===== src/rtl/vector_cache_pkg.sv =====
// Shared vector-cache types and read-data-buffer sizing defaults.
package vector_cache_pkg;

  localparam int RDB_LANE_NUM = 4;
  localparam int RDB_DEPTH    = 4;

  typedef struct packed {
    logic [3:0]  grp_id;
    logic [27:0] data;
  } group_data_pld_t;

  // Round-robin successor with wrap for arbitrary (non power-of-2) lane counts.
  function automatic int rr_next(input int idx, input int n);
    return (idx + 1 == n) ? 0 : idx + 1;
  endfunction

endpackage


===== src/rtl/rdb_lane_fifo.sv =====
// Single-lane FIFO: registered output (no empty bypass), sticky overflow on dropped push.
module rdb_lane_fifo
  import vector_cache_pkg::*;
#(
  parameter int  DEPTH = RDB_DEPTH,
  parameter type pld_t = group_data_pld_t,
  localparam int CNT_W = $clog2(DEPTH + 1),
  localparam int AW    = $clog2(DEPTH)
) (
  input  logic             clk,
  input  logic             rst_n,
  input  logic             push,
  input  pld_t             din,
  input  logic             pop,
  output pld_t             dout,
  output logic             empty,
  output logic [CNT_W-1:0] cnt,
  output logic             ovf
);

  logic [AW-1:0] wr_ptr, rd_ptr;
  logic          full, do_push;
  pld_t          mem [DEPTH];

  assign empty   = (cnt == '0);
  assign full    = (cnt == CNT_W'(DEPTH));
  // A same-cycle pop frees the slot, so a full lane still accepts the push.
  assign do_push = push & (~full | pop);
  assign dout    = mem[rd_ptr];

  always_ff @(posedge clk)
    if (do_push) mem[wr_ptr] <= din;

  always_ff @(posedge clk or negedge rst_n) begin
    if (!rst_n) begin
      wr_ptr <= '0;
      rd_ptr <= '0;
      cnt    <= '0;
      ovf    <= 1'b0;
    end else begin
      if (do_push) wr_ptr <= wr_ptr + 1'b1;
      if (pop)     rd_ptr <= rd_ptr + 1'b1;
      case ({do_push, pop})
        2'b10:   cnt <= cnt + 1'b1;
        2'b01:   cnt <= cnt - 1'b1;
        default: ;
      endcase
      if (push & ~do_push) ovf <= 1'b1;
    end
  end

  a_no_pop_empty: assert property (@(posedge clk) disable iff (!rst_n) pop |-> !empty);

endmodule


===== src/rtl/rdb_lane_buffer.sv =====
// Per-direction read data buffer: LANE_NUM lane FIFOs drained round-robin, one credit per pop.
module rdb_lane_buffer
  import vector_cache_pkg::*;
#(
  parameter int  LANE_NUM = RDB_LANE_NUM,
  parameter int  DEPTH    = RDB_DEPTH,
  localparam int CNT_W    = $clog2(DEPTH + 1),
  localparam int LW       = $clog2(LANE_NUM)
) (
  input  logic                               clk,
  input  logic                               rst_n,
  input  logic            [LANE_NUM-1:0]     in_vld,
  input  group_data_pld_t [LANE_NUM-1:0]     in_pld,
  output logic                               out_vld,
  output group_data_pld_t                    out_pld,
  output logic            [LW-1:0]           out_lane,
  input  logic                               out_rdy,
  output logic            [LANE_NUM-1:0]     credit_rtn,
  output logic [LANE_NUM-1:0][CNT_W-1:0]     lane_cnt,
  output logic            [LANE_NUM-1:0]     ovf_err
);

  logic            [LANE_NUM-1:0] lane_empty, lane_pop;
  group_data_pld_t [LANE_NUM-1:0] lane_head;
  logic [LW-1:0] rr_ptr, rr_lane, hold_lane, grant;
  logic          rr_found, hold_vld, pop;

  generate
    for (genvar i = 0; i < LANE_NUM; i++) begin : g_lane
      rdb_lane_fifo #(
        .DEPTH (DEPTH),
        .pld_t (group_data_pld_t)
      ) u_fifo (
        .clk   (clk),
        .rst_n (rst_n),
        .push  (in_vld[i]),
        .din   (in_pld[i]),
        .pop   (lane_pop[i]),
        .dout  (lane_head[i]),
        .empty (lane_empty[i]),
        .cnt   (lane_cnt[i]),
        .ovf   (ovf_err[i])
      );
    end
  endgenerate

  always_comb begin
    rr_lane  = rr_ptr;
    rr_found = 1'b0;
    for (int k = 0; k < LANE_NUM; k++) begin
      if (!rr_found && !lane_empty[(int'(rr_ptr) + k) % LANE_NUM]) begin
        rr_found = 1'b1;
        rr_lane  = LW'((int'(rr_ptr) + k) % LANE_NUM);
      end
    end
  end

  // A stalled grant is pinned so a lane filling ahead of it cannot steal the slot.
  assign grant    = hold_vld ? hold_lane : rr_lane;
  assign out_vld  = ~&lane_empty;
  assign out_lane = out_vld ? grant : '0;
  assign out_pld  = lane_head[grant];
  assign pop      = out_vld & out_rdy;
  assign lane_pop = LANE_NUM'(pop) << grant;
  assign credit_rtn = lane_pop;

  always_ff @(posedge clk or negedge rst_n) begin
    if (!rst_n) begin
      rr_ptr    <= '0;
      hold_vld  <= 1'b0;
      hold_lane <= '0;
    end else if (pop) begin
      rr_ptr   <= LW'(rr_next(int'(grant), LANE_NUM));
      hold_vld <= 1'b0;
    end else if (out_vld) begin
      hold_vld  <= 1'b1;
      hold_lane <= grant;
    end
  end

  a_credit_onehot: assert property (@(posedge clk) disable iff (!rst_n) $onehot0(credit_rtn));
  a_stall_stable:  assert property (@(posedge clk) disable iff (!rst_n)
                     out_vld && !out_rdy |=> out_vld && $stable(out_pld) && $stable(out_lane));

endmodule


===== config.mk =====
export PLATFORM = asap7
export DESIGN_NAME = rdb_lane_buffer
export DESIGN_NICKNAME = d
export VERILOG_FILES = /design/src/rtl/vector_cache_pkg.sv /design/src/rtl/rdb_lane_fifo.sv /design/src/rtl/rdb_lane_buffer.sv
export SDC_FILE = /design/constraint.sdc
export NUM_CORES = 1
export LEC_CHECK = 0
export BUFFER_PORTS_ARGS = -buffer_cell BUFx3_ASAP7_75t_R
export CORE_ASPECT_RATIO = 1.5
export CORE_MARGIN = 1
export CORE_UTILIZATION = 61
export CORNER = BC
export CTS_CLUSTER_DIAMETER = 40
export DETAILED_ROUTE_END_ITERATION = 8
export PLACE_DENSITY = 0.82
export SETUP_SLACK_MARGIN = 40.0
export SYNTH_ARGS = -nofsm -noshare
export SYNTH_HDL_FRONTEND = slang
export SYNTH_HIERARCHICAL = 1
export SYNTH_MINIMUM_KEEP_SIZE = 0
export SYNTH_SLANG_ARGS = --single-unit

===== constraint.sdc =====
# times in ps, capacitances in fF
create_clock -name clk -period 400 [get_ports clk]
set_clock_uncertainty 15 [all_clocks]
set_input_delay 20 -clock clk [delete_from_list [all_inputs] [get_ports clk]]
set_output_delay 20 -clock clk [all_outputs]
set_load 3 [all_outputs]

==> results of run 1 <==
[cells by family (layout without fill, tap and decap cells)]
kind of cell	after synthesis	in the layout
AND/OR/NAND/NOR	1011	1013
AO/OA/AOI/OAI	949	949
flip-flops	549	549
buffers and inverters	549	1386
XOR/XNOR	28	28
other	5	37
[area by class of cell]
cell class / instances / share of cell area [%]
Tie cell: 37 / 0.344
Inverter: 303 / 2.84
Sequential cell: 549 / 34.8
Multi-Input combinational cell: 1990 / 40.1
Clock inverter: 9 / 0.149
Tap cell: 228 / 1.42
Clock buffer: 39 / 2.12
Timing Repair Buffer: 1035 / 18.2
[sequential cells by signal, indices dropped and copies added (netlist names)]
name / flops
rr_ptr: 2
g_lane.u_fifo/ovf: 4
g_lane.u_fifo/wr_ptr: 8
g_lane.u_fifo/cnt: 12
g_lane.u_fifo/rd_ptr: 8
g_lane.u_fifo/mem: 512
hold_lane: 2
hold_vld: 1
[worst reg2reg max path, delay by kind of cell, from the launching register on]
kind	cells	stage delay, ps
compound gates	3	74
buf+inv	2	39
flops	1	47
simple gates	7	177
[placed cells by master (no fill, tap or decap), types with 42 or more instances in the layout]
master / Yosys / final
OA21x2: 134 / 134
AO21x1: 532 / 532
BUFx2: 111 / 703
DFFHQNx1: 512 / 512
OA211x2: 148 / 148
OR4x1: 42 / 42
INVx1: 300 / 300
AO21x2: 116 / 116
AND3x1: 266 / 256
BUFx3: 45 / 274
NAND2x1: 269 / 268
NOR2x1: 395 / 375
[metal layers]
layer,vias to the layer above,GRT usage [%]
M6,4,0
M2,16600,32.7
M4,261,2.71
M7,-,0.135
M5,6,3.70
M1,11900,-
M3,2419,34.8
[how the worst max path moves through the flow]
stage | start | endpoint | slack (ps) | cells after the start
finish | g_lane[2].u_fifo/cnt[1]$_DFFE_PN0P_ | out_pld[30] | 25 | 9
global route | g_lane[2].u_fifo/cnt[1]$_DFFE_PN0P_ | out_pld[13] | 19 | 9
CTS | g_lane[3].u_fifo/cnt[1]$_DFFE_PN0P_ | out_pld[29] | 26 | 10
detailed placement | g_lane[2].u_fifo/cnt[0]$_DFFE_PN0P_ | g_lane[2].u_fifo/mem[3][29]$_DFFE_PP_ | 31 | 11
global placement | g_lane[2].u_fifo/cnt[0]$_DFFE_PN0P_ | g_lane[1].u_fifo/mem[2][24]$_DFFE_PP_ | 38 | 11
floorplan | g_lane[2].u_fifo/cnt[0]$_DFFE_PN0P_ | g_lane[1].u_fifo/mem[1][22]$_DFFE_PP_ | 32 | 16
[power breakdown]
group	total (mW)	leakage, nW	internal, mW	switching [mW]
Sequential	4.78	84.2	4.00	0.782
Combinational	7.41	196	3.84	3.58
Clock	1.43	10.2	0.705	0.726
[what timing repair did]
item | in CTS | in global routing
endpoints found under the setup margin | 256 | 219
endpoints found under the hold margin | 577 | 7
cloned | 7 | 8
setup buffers | 34 | 21
hold buffers | 694 | 6
gates resized for setup | 53 | 41
pin swaps | 20 | 23
[through the flow]
stage                     power [mW]  hold WS, ps  setup WS [ps]
final                           13.6       -0.207           24.7
after global routing            13.9        0.507           19.2
after CTS                       13.4        -45.3           25.7
after detailed placement        11.6         17.2           30.8
after global placement          11.5         15.2           37.6
after floorplan                 10.8        -11.9           31.5
==> results.json, run 1 <==
{
  "die_h_um": 32.9,
  "via_per_inst": 7.45,
  "fillCellCount": 2706,
  "cts_max_level": 1,
  "drt_iter0_drc": 826,
  "wl_m3_um": 5300,
  "place_area_sq_um": 397,
  "crit_chain": "AND3x4 -> AND3x1 -> AO21x1 -> AO21x1 -> OA31x2 -> BUFx10 -> AND3x4 -> OR4x1 -> BUFx3",
  "synth_xor_area_share_pct": 1.16,
  "post_synth.cell_area_avg_sq_um": 0.126,
  "crit_path_start_kind": "flip-flop",
  "synth_adder_area_share_pct": 0,
  "yosys.area_share.simple_pct": 23.1,
  "cpLargestDelayFamily": "simple AND/OR/NAND/NOR gates",
  "ys_seq_elements": 549,
  "io_buffers": 189,
  "r2r_start": "g_lane[1].u_fifo/cnt[2]$_DFFE_PN0P_",
  "final_util_pct": 74.2,
  "rrSetupSlack_ps": 36,
  "r2r_cells": 12,
  "async_reset_ff_share_pct": 6.74,
  "grt_usage_pct": 15.3,
  "instances_no_fill": 4190,
  "crit_slowest_cell": "DFFASRHQNx1",
  "wl_m4_um": 1230,
  "fin_crit_sh_pct": 93.8,
  "violations": "hold timing",
  "cts_tree": "built",
  "syn_to_final_growth_pct": 20.9,
  "clock_path_buffers": 3,
  "nets": 4077,
  "drv_cap": 0,
  "synth_warnings": 36,
  "outcome": "finished with violations",
  "maxSlewHeadroom_pct": 43.0,
  "cp_max_fo": 28,
  "grt_pass1_wl_um": 14800,
  "path_buf_inv": 2,
  "ys_seq_area_share_pct": 42.0,
  "end_kind": "primary output",
  "worst_pin_slew_ps": 182,
  "die_w_um": 22.6,
  "worstSetupPathType": "flip-flop to primary output",
  "rsz0062_at_grt": "yes",
  "ant_nets": 0,
  "cp.required_ps": 365,
  "netlist_top_cells_count": "AO21x1 (532), DFFHQNx1 (512), NOR2x1 (395), INVx1 (300), NAND2x1 (269)",
  "die-area_sq_um": 744,
  "path_clk_slew_ps": 15,
  "period_minus_slack_ps": 375,
  "arrival_ps": 340,
  "wire_per_inst_um": 2.39,
  "max_stage_delay_ps": 46,
  "final_area_sq_um": 470,
  "grt_max_degree": 66,
  "grt_pass1_vias": 28700,
  "hold_viol": 1,
  "n_antenna_cell": 0,
  "wl_m2_um": 3070,
  "dp_cells": 3372,
  "hpwlAfterDp_um": 6100,
  "synth_area_leaders": "DFFHQNx1 (38%), AO21x1 (12%), NOR2x1 (8.9%)",
  "synth_cells": 3091,
  "fin_worst_hold_slack_ps": -0.207,
  "synth_comb_area_leader": "compound AO/OA/AOI/OAI gates",
  "synth.top_cell.area_share_pct": 38.4,
  "top_layer_used": "M7",
  "synth_ff_type": "DFFHQNx1",
  "pwr_density_cell_mw_per_mm2": 29000,
  "regArea_sq_um": 163,
  "overflow": 0,
  "drt_wl_total_um": 10000,
  "synth.most_common_cell": "AO21x1",
  "ios": 190,
  "clock.fmax_mhz": 2660,
  "clkSinkCount": 549,
  "power.leakage_nw": 290,
  "min_path_type": "input pin to async pin",
  "slew_violations": 0,
  "yosysTopAreaCell": "DFFHQNx1",
  "rows": 114,
  "insertion_delay_ps": 77,
  "clockRootBuffer": "BUFx8",
  "num_vias": 31200,
  "synth_area_sq_um": 389,
  "drive_gt1_share_pct": 39.8,
  "drt_pass1_iterations": 5,
  "gp_congestion": 0.627,
  "synth_compound_area_share_pct": 23.6,
  "multi_input_comb_area_sq_um": 189,
  "ys_types": 29,
  "reg2reg_to": "g_lane[0].u_fifo/mem[0][19]$_DFFE_PP_",
  "fin_tns_setup_ps": 0,
  "start_util_pct": 61.4,
  "finalSetupViolations": 0,
  "cts_inserted_buffers": 26,
  "core-area_sq_um": 633,
  "drc": 0,
  "max-vdd-ir-drop_uv": 14700
}
(Power assumes the default switching activity.)
==> run 2, diff against run 1 <==
- BUFFER_PORTS_ARGS: -buffer_cell BUFx3_ASAP7_75t_R -> -buffer_cell BUFx2_ASAP7_75t_R
- HOLD_SLACK_MARGIN: not set -> 8.0
- clock period: 400 -> 350 ps (I/O delays scaled with it)
==> run 2 against run 1 <==
  * The run ends with setup timing unresolved
  * Die area stayed put
  * Register-to-register slack lost 50 ps
  * Final area is 8.1% higher
  * Largest cell class unchanged
==> results.json, run 2 (same netlist as run 1, synthesis figures left out) <==
{
  "clock_path_buffers": 3,
  "crit_slowest_cell": "OA211x2",
  "drt_wl_total_um": 11800,
  "slew_violations": 0,
  "nets": 4353,
  "rsz0062_at_grt": "yes",
  "final_area_sq_um": 508,
  "largest_reg_flops": 512,
  "overflow": 0,
  "power.leakage_nw": 327,
  "drc": 0,
  "rows": 114,
  "grt_pass1_wl_um": 15800,
  "syn_to_final_growth_pct": 30.7,
  "arrival_ps": 395,
  "max_stage_delay_ps": 56,
  "grt_usage_pct": 16.6,
  "n_antenna_cell": 0,
  "drv_cap": 0,
  "cpLargestDelayFamily": "compound AO/OA/AOI/OAI gates",
  "path_clk_slew_ps": 16,
  "crit_chain": "BUFx24 -> OA211x2 -> AO21x1 -> AND3x1 -> OR4x1 -> BUFx3",
  "period_minus_slack_ps": 427,
  "worst_pin_slew_ps": 295,
  "crit_path_start_kind": "flip-flop",
  "path_depth": 6,
  "die_h_um": 32.9,
  "max-vdd-ir-drop_uv": 13600,
  "clock.fmax_mhz": 2340,
  "final_common_cell": "BUFx2",
  "wire_per_inst_um": 2.65,
  "drt_iter0_drc": 802,
  "core-area_sq_um": 633,
  "min_path_type": "input pin to flip-flop",
  "fin_crit_sh_pct": 122,
  "largest_register": "g_lane.u_fifo/mem",
  "violations": "setup timing",
  "start_util_pct": 61.4,
  "setup_ws_ps": -77.0,
  "clkSinkCount": 549,
  "finalSetupViolations": 241,
  "hpwlAfterDp_um": 6280,
  "whs_path_depth": 8,
  "drive_gt1_share_pct": 47.4,
  "die-area_sq_um": 744,
  "place_area_sq_um": 403,
  "clockRootBuffer": "BUFx8",
  "path_buf_inv": 2,
  "grt_pass1_vias": 29500,
  "cts_max_level": 1,
  "fin_tns_setup_ps": -2914,
  "reg_top3": "g_lane.u_fifo/mem (512), g_lane.u_fifo/cnt (12)",
  "r2r_cells": 13,
  "ios": 190,
  "outcome": "finished with violations",
  "hold_viol": 0,
  "num_vias": 34200,
  "via_per_inst": 7.65,
  "maxSlewHeadroom_pct": 7.74,
  "ant_nets": 0,
  "die_w_um": 22.6,
  "pwr_density_cell_mw_per_mm2": 32800,
  "worstSetupPathType": "flip-flop to primary output",
  "insertion_delay_ps": 78,
  "gp_congestion": 0.598,
  "cts_tree": "built",
  "final_util_pct": 80.2,
  "drt_pass1_iterations": 6,
  "io_buffers": 189,
  "end_kind": "primary output",
  "cts_inserted_buffers": 26,
  "cp_max_fo": 120,
  "cp.required_ps": 318,
  "mostFrequentLayoutCells": "BUFx2 (1015), AO21x1 (532), DFFHQNx1 (512)",
  "grt_max_degree": 121
}
-- run 2: through the flow --
stage | hold WS (ps) | total power, mW | setup WS (ps) | std cells
2_1_floorplan | -14.4 | 12.5 | -18.4 | 3123
3_3_place_gp | 21.4 | 13.3 | 15.7 | 3409
3_5_place_dp | 21.7 | 13.4 | 10.4 | 3409
4_1_cts | -56.9 | 15.7 | -19.7 | 4244
5_1_grt | 5.92 | 16.9 | -35.2 | 4466
6_report | 10.1 | 16.7 | -77.0 | 4466
-- run 2: path summary, 6_finish.rpt --
kind	to	startpoint	slack [ps]
min in group asynchronous	g_lane[1].u_fifo/wr_ptr[1]$_DFFE_PN0P_	rst_n	12
max in group asynchronous	g_lane[0].u_fifo/ovf$_DFFE_PN0P_	rst_n	249
min	g_lane[2].u_fifo/mem[1][31]$_DFFE_PP_	in_pld[95]	10
max reg2reg	g_lane[1].u_fifo/mem[1][19]$_DFFE_PP_	g_lane[1].u_fifo/cnt[1]$_DFFE_PN0P_	-14
max	out_pld[5]	g_lane[1].u_fifo/rd_ptr[0]$_DFFE_PN0P_	-77
min reg2reg	g_lane[0].u_fifo/mem[1][7]$_DFFE_PP_	g_lane[0].u_fifo/mem[1][7]$_DFFE_PP_	23
-- run 2: where the power goes --
| group | internal, mW | switching, mW |
|---|---|---|
| registers | 4.57 | 1.08 |
| logic | 4.95 | 4.41 |
| clock network | 0.786 | 0.861 |
-- run 2: metal layers --
| metal | vias to the layer above | track usage, % | wire length (um) |
|---|---|---|---|
| M5 | 10 | 3.81 | 511 |
| M7 | - | 0 | 0 |
| M4 | 403 | 2.91 | 1690 |
| M3 | 3304 | 38.7 | 6380 |
| M1 | 12400 | - | - |
| M2 | 18000 | 34.3 | 3230 |
| M6 | 0 | 0 | 9 |
-- run 2: what timing repair did --
action | CTS | global route
setup buffers | 36 | 48
gates resized for setup | 209 | 191
setup endpoints to repair | 514 | 570
endpoints found under the hold margin | 579 | 141
gates cloned | 41 | 35
pin swaps | 68 | 47
hold buffers | 710 | 139
-- run 2: final cells by class --
| cell class | count | area (sq um) |
|---|---|---|
| multi-input combinational | 1994 | 198 |
| sequential | 549 | 163 |
| fill | 2336 | 125 |
| timing repair buffer | 1307 | 114 |
| inverter | 303 | 13.4 |
| clock buffer | 35 | 9.48 |
| tap | 228 | 6.65 |
| tie | 37 | 1.62 |
| clock inverter | 13 | 1.37 |
-- run 2: worst register-to-register path, stage delays in order, from the launching register on --
cell and delay, ps:
DFFASRHQNx1 51, AND3x4 30, AND3x4 23, AO21x1 17
AOI21x1 7, AO32x2 30, BUFx6f 19, BUFx3 20
AND3x4 19, OR2x6 22, OA211x2 31, NAND2x2 26
BUFx6f 24, AO21x2 17
==> run 3, diff against run 2 <==
- CORE_UTILIZATION: 61 -> 55
- PLACE_DENSITY: 0.82 -> 0.75
==> run 3 against run 2 <==
  * Die area is 10% higher
  * Clock power increased by 16%
  * First-iteration DRC count fell by 17%
  * The run still ends with setup timing unresolved
  * Largest cell class unchanged
  * Critical path type is now flip-flop to flip-flop
  * Global-route usage fell by 1.1 points
  * Worst setup slack better by 44 ps
  * Sequential cell count did not move
  * Total power grew 3.2%
  * Utilization fell by 5.7 points
  * Non-clock buffer count is 36 higher
  * Register-to-register slack worse by 18 ps
  * Combinational power grew 3.0%
  * Sequential share of layout area is 0.92 points lower
==> results.json, run 3 (same netlist as run 1, synthesis figures left out) <==
{
  "outcome": "finished with violations",
  "violations": "setup timing",
  "drt_pass1_iterations": 4,
  "start_util_pct": 55.4,
  "grt_max_degree": 74,
  "cpLargestDelayFamily": "simple AND/OR/NAND/NOR gates",
  "nets": 4389,
  "dp_cells": 3414,
  "max-vdd-ir-drop_uv": 20500,
  "die_w_um": 23.7,
  "gp_congestion": 0.591,
  "fin_crit_sh_pct": 109,
  "p_sw_mw": 6.42,
  "worstSetupPathType": "flip-flop to flip-flop",
  "combPwrFrac_pct": 56.1,
  "reg_top3": "g_lane.u_fifo/mem (512), g_lane.u_fifo/cnt (12)",
  "final_common_cell": "BUFx2",
  "min_path_type": "input pin to flip-flop",
  "crit_slowest_cell": "DFFASRHQNx1",
  "clock_path_buffers": 3,
  "intPower_mw": 10.8,
  "cp.required_ps": 398,
  "fillCellCount": 2836,
  "path_clk_slew_ps": 26,
  "setup_ws_ps": -32.5,
  "grt_usage_pct": 15.5,
  "largest_register": "g_lane.u_fifo/mem",
  "wire_per_inst_um": 2.63,
  "grt_pass1_vias": 30000,
  "final_area_sq_um": 523,
  "pwr_density_cell_mw_per_mm2": 32900,
  "grt_pass1_wl_um": 16200,
  "cts_tree": "built",
  "slew_violations": 0,
  "io_buffers": 189,
  "worst_pin_slew_ps": 149,
  "drt_wl_total_um": 11900,
  "largest_reg_flops": 512,
  "p_seq_share_pct": 32.8,
  "die-area_sq_um": 819,
  "place_area_sq_um": 402,
  "crit_path_start_kind": "flip-flop",
  "clock.fmax_mhz": 2610,
  "cts_inserted_buffers": 27,
  "n_antenna_cell": 0,
  "place_ws_ps": 13.4,
  "finalSetupViolations": 422,
  "power.leakage_nw": 345,
  "wl_m2_um": 3470,
  "num_vias": 33900,
  "wl_m3_um": 6200,
  "rows": 120,
  "cpMostUsedCell": "BUFx6f",
  "clockRootBuffer": "BUFx8",
  "fin_worst_hold_slack_ps": 10.8,
  "top_layer_used": "M7",
  "syn_to_final_growth_pct": 34.5,
  "wl_m4_um": 1560,
  "insertion_delay_ps": 79,
  "arrival_ps": 431,
  "mostFrequentLayoutCells": "BUFx2 (1008), AO21x1 (532), DFFHQNx1 (512)",
  "hold_viol": 0,
  "sw_frac_of_total_pct": 37.3,
  "ios": 190,
  "period_minus_slack_ps": 383,
  "end_kind": "flip-flop",
  "rsz0062_at_grt": "yes",
  "crit_chain": "AND3x4 -> AND3x4 -> AO21x1 -> AOI21x1 -> AO32x2 -> BUFx6f -> BUFx6f -> BUFx6f -> BUFx6f -> AND3x4 -> OR2x6 -> OA211x2 -> NAND2x2 -> BUFx6f -> AO21x2",
  "clkSinkCount": 549,
  "drt_iter0_drc": 663,
  "instances_no_fill": 4514,
  "path_buf_inv": 5,
  "cp_max_fo": 8,
  "overflow": 0,
  "max_stage_delay_ps": 48,
  "via_per_inst": 7.50,
  "drv_cap": 0,
  "drive_gt1_share_pct": 48.5,
  "die_h_um": 34.6,
  "p_clk_share_pct": 11.1,
  "maxSlewHeadroom_pct": 53.4,
  "core-area_sq_um": 702,
  "cts_max_level": 1,
  "hpwlAfterDp_um": 6320,
  "drc": 0,
  "ant_nets": 0
}
## run 3: worst reg2reg max path, stage by stage (launching register included)
cell         delay [ps]
DFFASRHQNx1          48
AND3x4               27
AND3x4               24
AO21x1               17
AOI21x1               9
AO32x2               31
BUFx6f               20
BUFx6f               15
BUFx6f               12
BUFx6f               11
AND3x4               17
OR2x6                22
OA211x2              34
NAND2x2              25
BUFx6f               21
AO21x2               17
## run 3: path summary, 6_finish.rpt
check                                                     startpoint                                      to  slack (ps)  cells past startpoint
worst min-delay path                                       in_vld[1]  g_lane[1].u_fifo/wr_ptr[0]$_DFFE_PN0P_          11                      7
worst min register to register  g_lane[0].u_fifo/mem[1][7]$_DFFE_PP_    g_lane[0].u_fifo/mem[1][7]$_DFFE_PP_          23                      1
min in group asynchronous                                      rst_n     g_lane[0].u_fifo/cnt[1]$_DFFE_PN0P_          29                      7
max in group asynchronous                                      rst_n        g_lane[1].u_fifo/ovf$_DFFE_PN0P_         232                      8
worst max-delay path             g_lane[0].u_fifo/cnt[0]$_DFFE_PN0P_   g_lane[1].u_fifo/mem[1][10]$_DFFE_PP_         -33                     15
worst max register to register   g_lane[0].u_fifo/cnt[0]$_DFFE_PN0P_   g_lane[1].u_fifo/mem[1][10]$_DFFE_PP_         -33                     15
## run 3: power by group through the flow
| stage | clock, mW | sequential [mW] | combinational, mW |
|---|---|---|---|
| after floorplan | 0 | 5.51 | 6.98 |
| after global placement | 0 | 5.59 | 7.69 |
| after detailed placement | 0 | 5.61 | 7.78 |
| after CTS | 1.89 | 5.55 | 8.92 |
| after global routing | 1.95 | 5.69 | 9.89 |
| final | 1.91 | 5.64 | 9.64 |
## run 3: what timing repair did
action	4_1_cts	5_1_grt
cloned	79	28
hold buffers	723	128
endpoints found under the hold margin	579	134
setup buffers	54	39
pin swaps	80	85
setup endpoints to repair	495	574
gates resized for setup	369	235
## run 3: routing by layer
| metal | up-vias | track usage, % |
|---|---|---|
| M2 | 18100 | 32.9 |
| M7 | - | 0.210 |
| M1 | 12500 | - |
| M3 | 2821 | 34.5 |
| M5 | 12 | 4.55 |
| M4 | 371 | 2.76 |
| M6 | 8 | 0 |
## run 3: cell type report
cell class	instances	area, sq um	share of cell area, %
sequential	549	163	31.2
timing repair buffer	1343	124	23.7
multi-input combinational	1993	200	38.3
clock buffer	42	12.5	2.40
clock inverter	7	0.816	0.156
tap	240	7.00	1.34
tie	37	1.62	0.310
inverter	303	13.5	2.57
## run 3: metrics by stage
step / utilization [%] / setup TNS (ps) / power (mW)
floorplan: - / -2365 / 12.5
global placement: 57.4 / 0 / 13.3
detailed placement: 57.4 / 0 / 13.4
CTS: 70.7 / -935 / 16.4
global route: 74.5 / -8836 / 17.5
finish: 74.5 / -6106 / 17.2
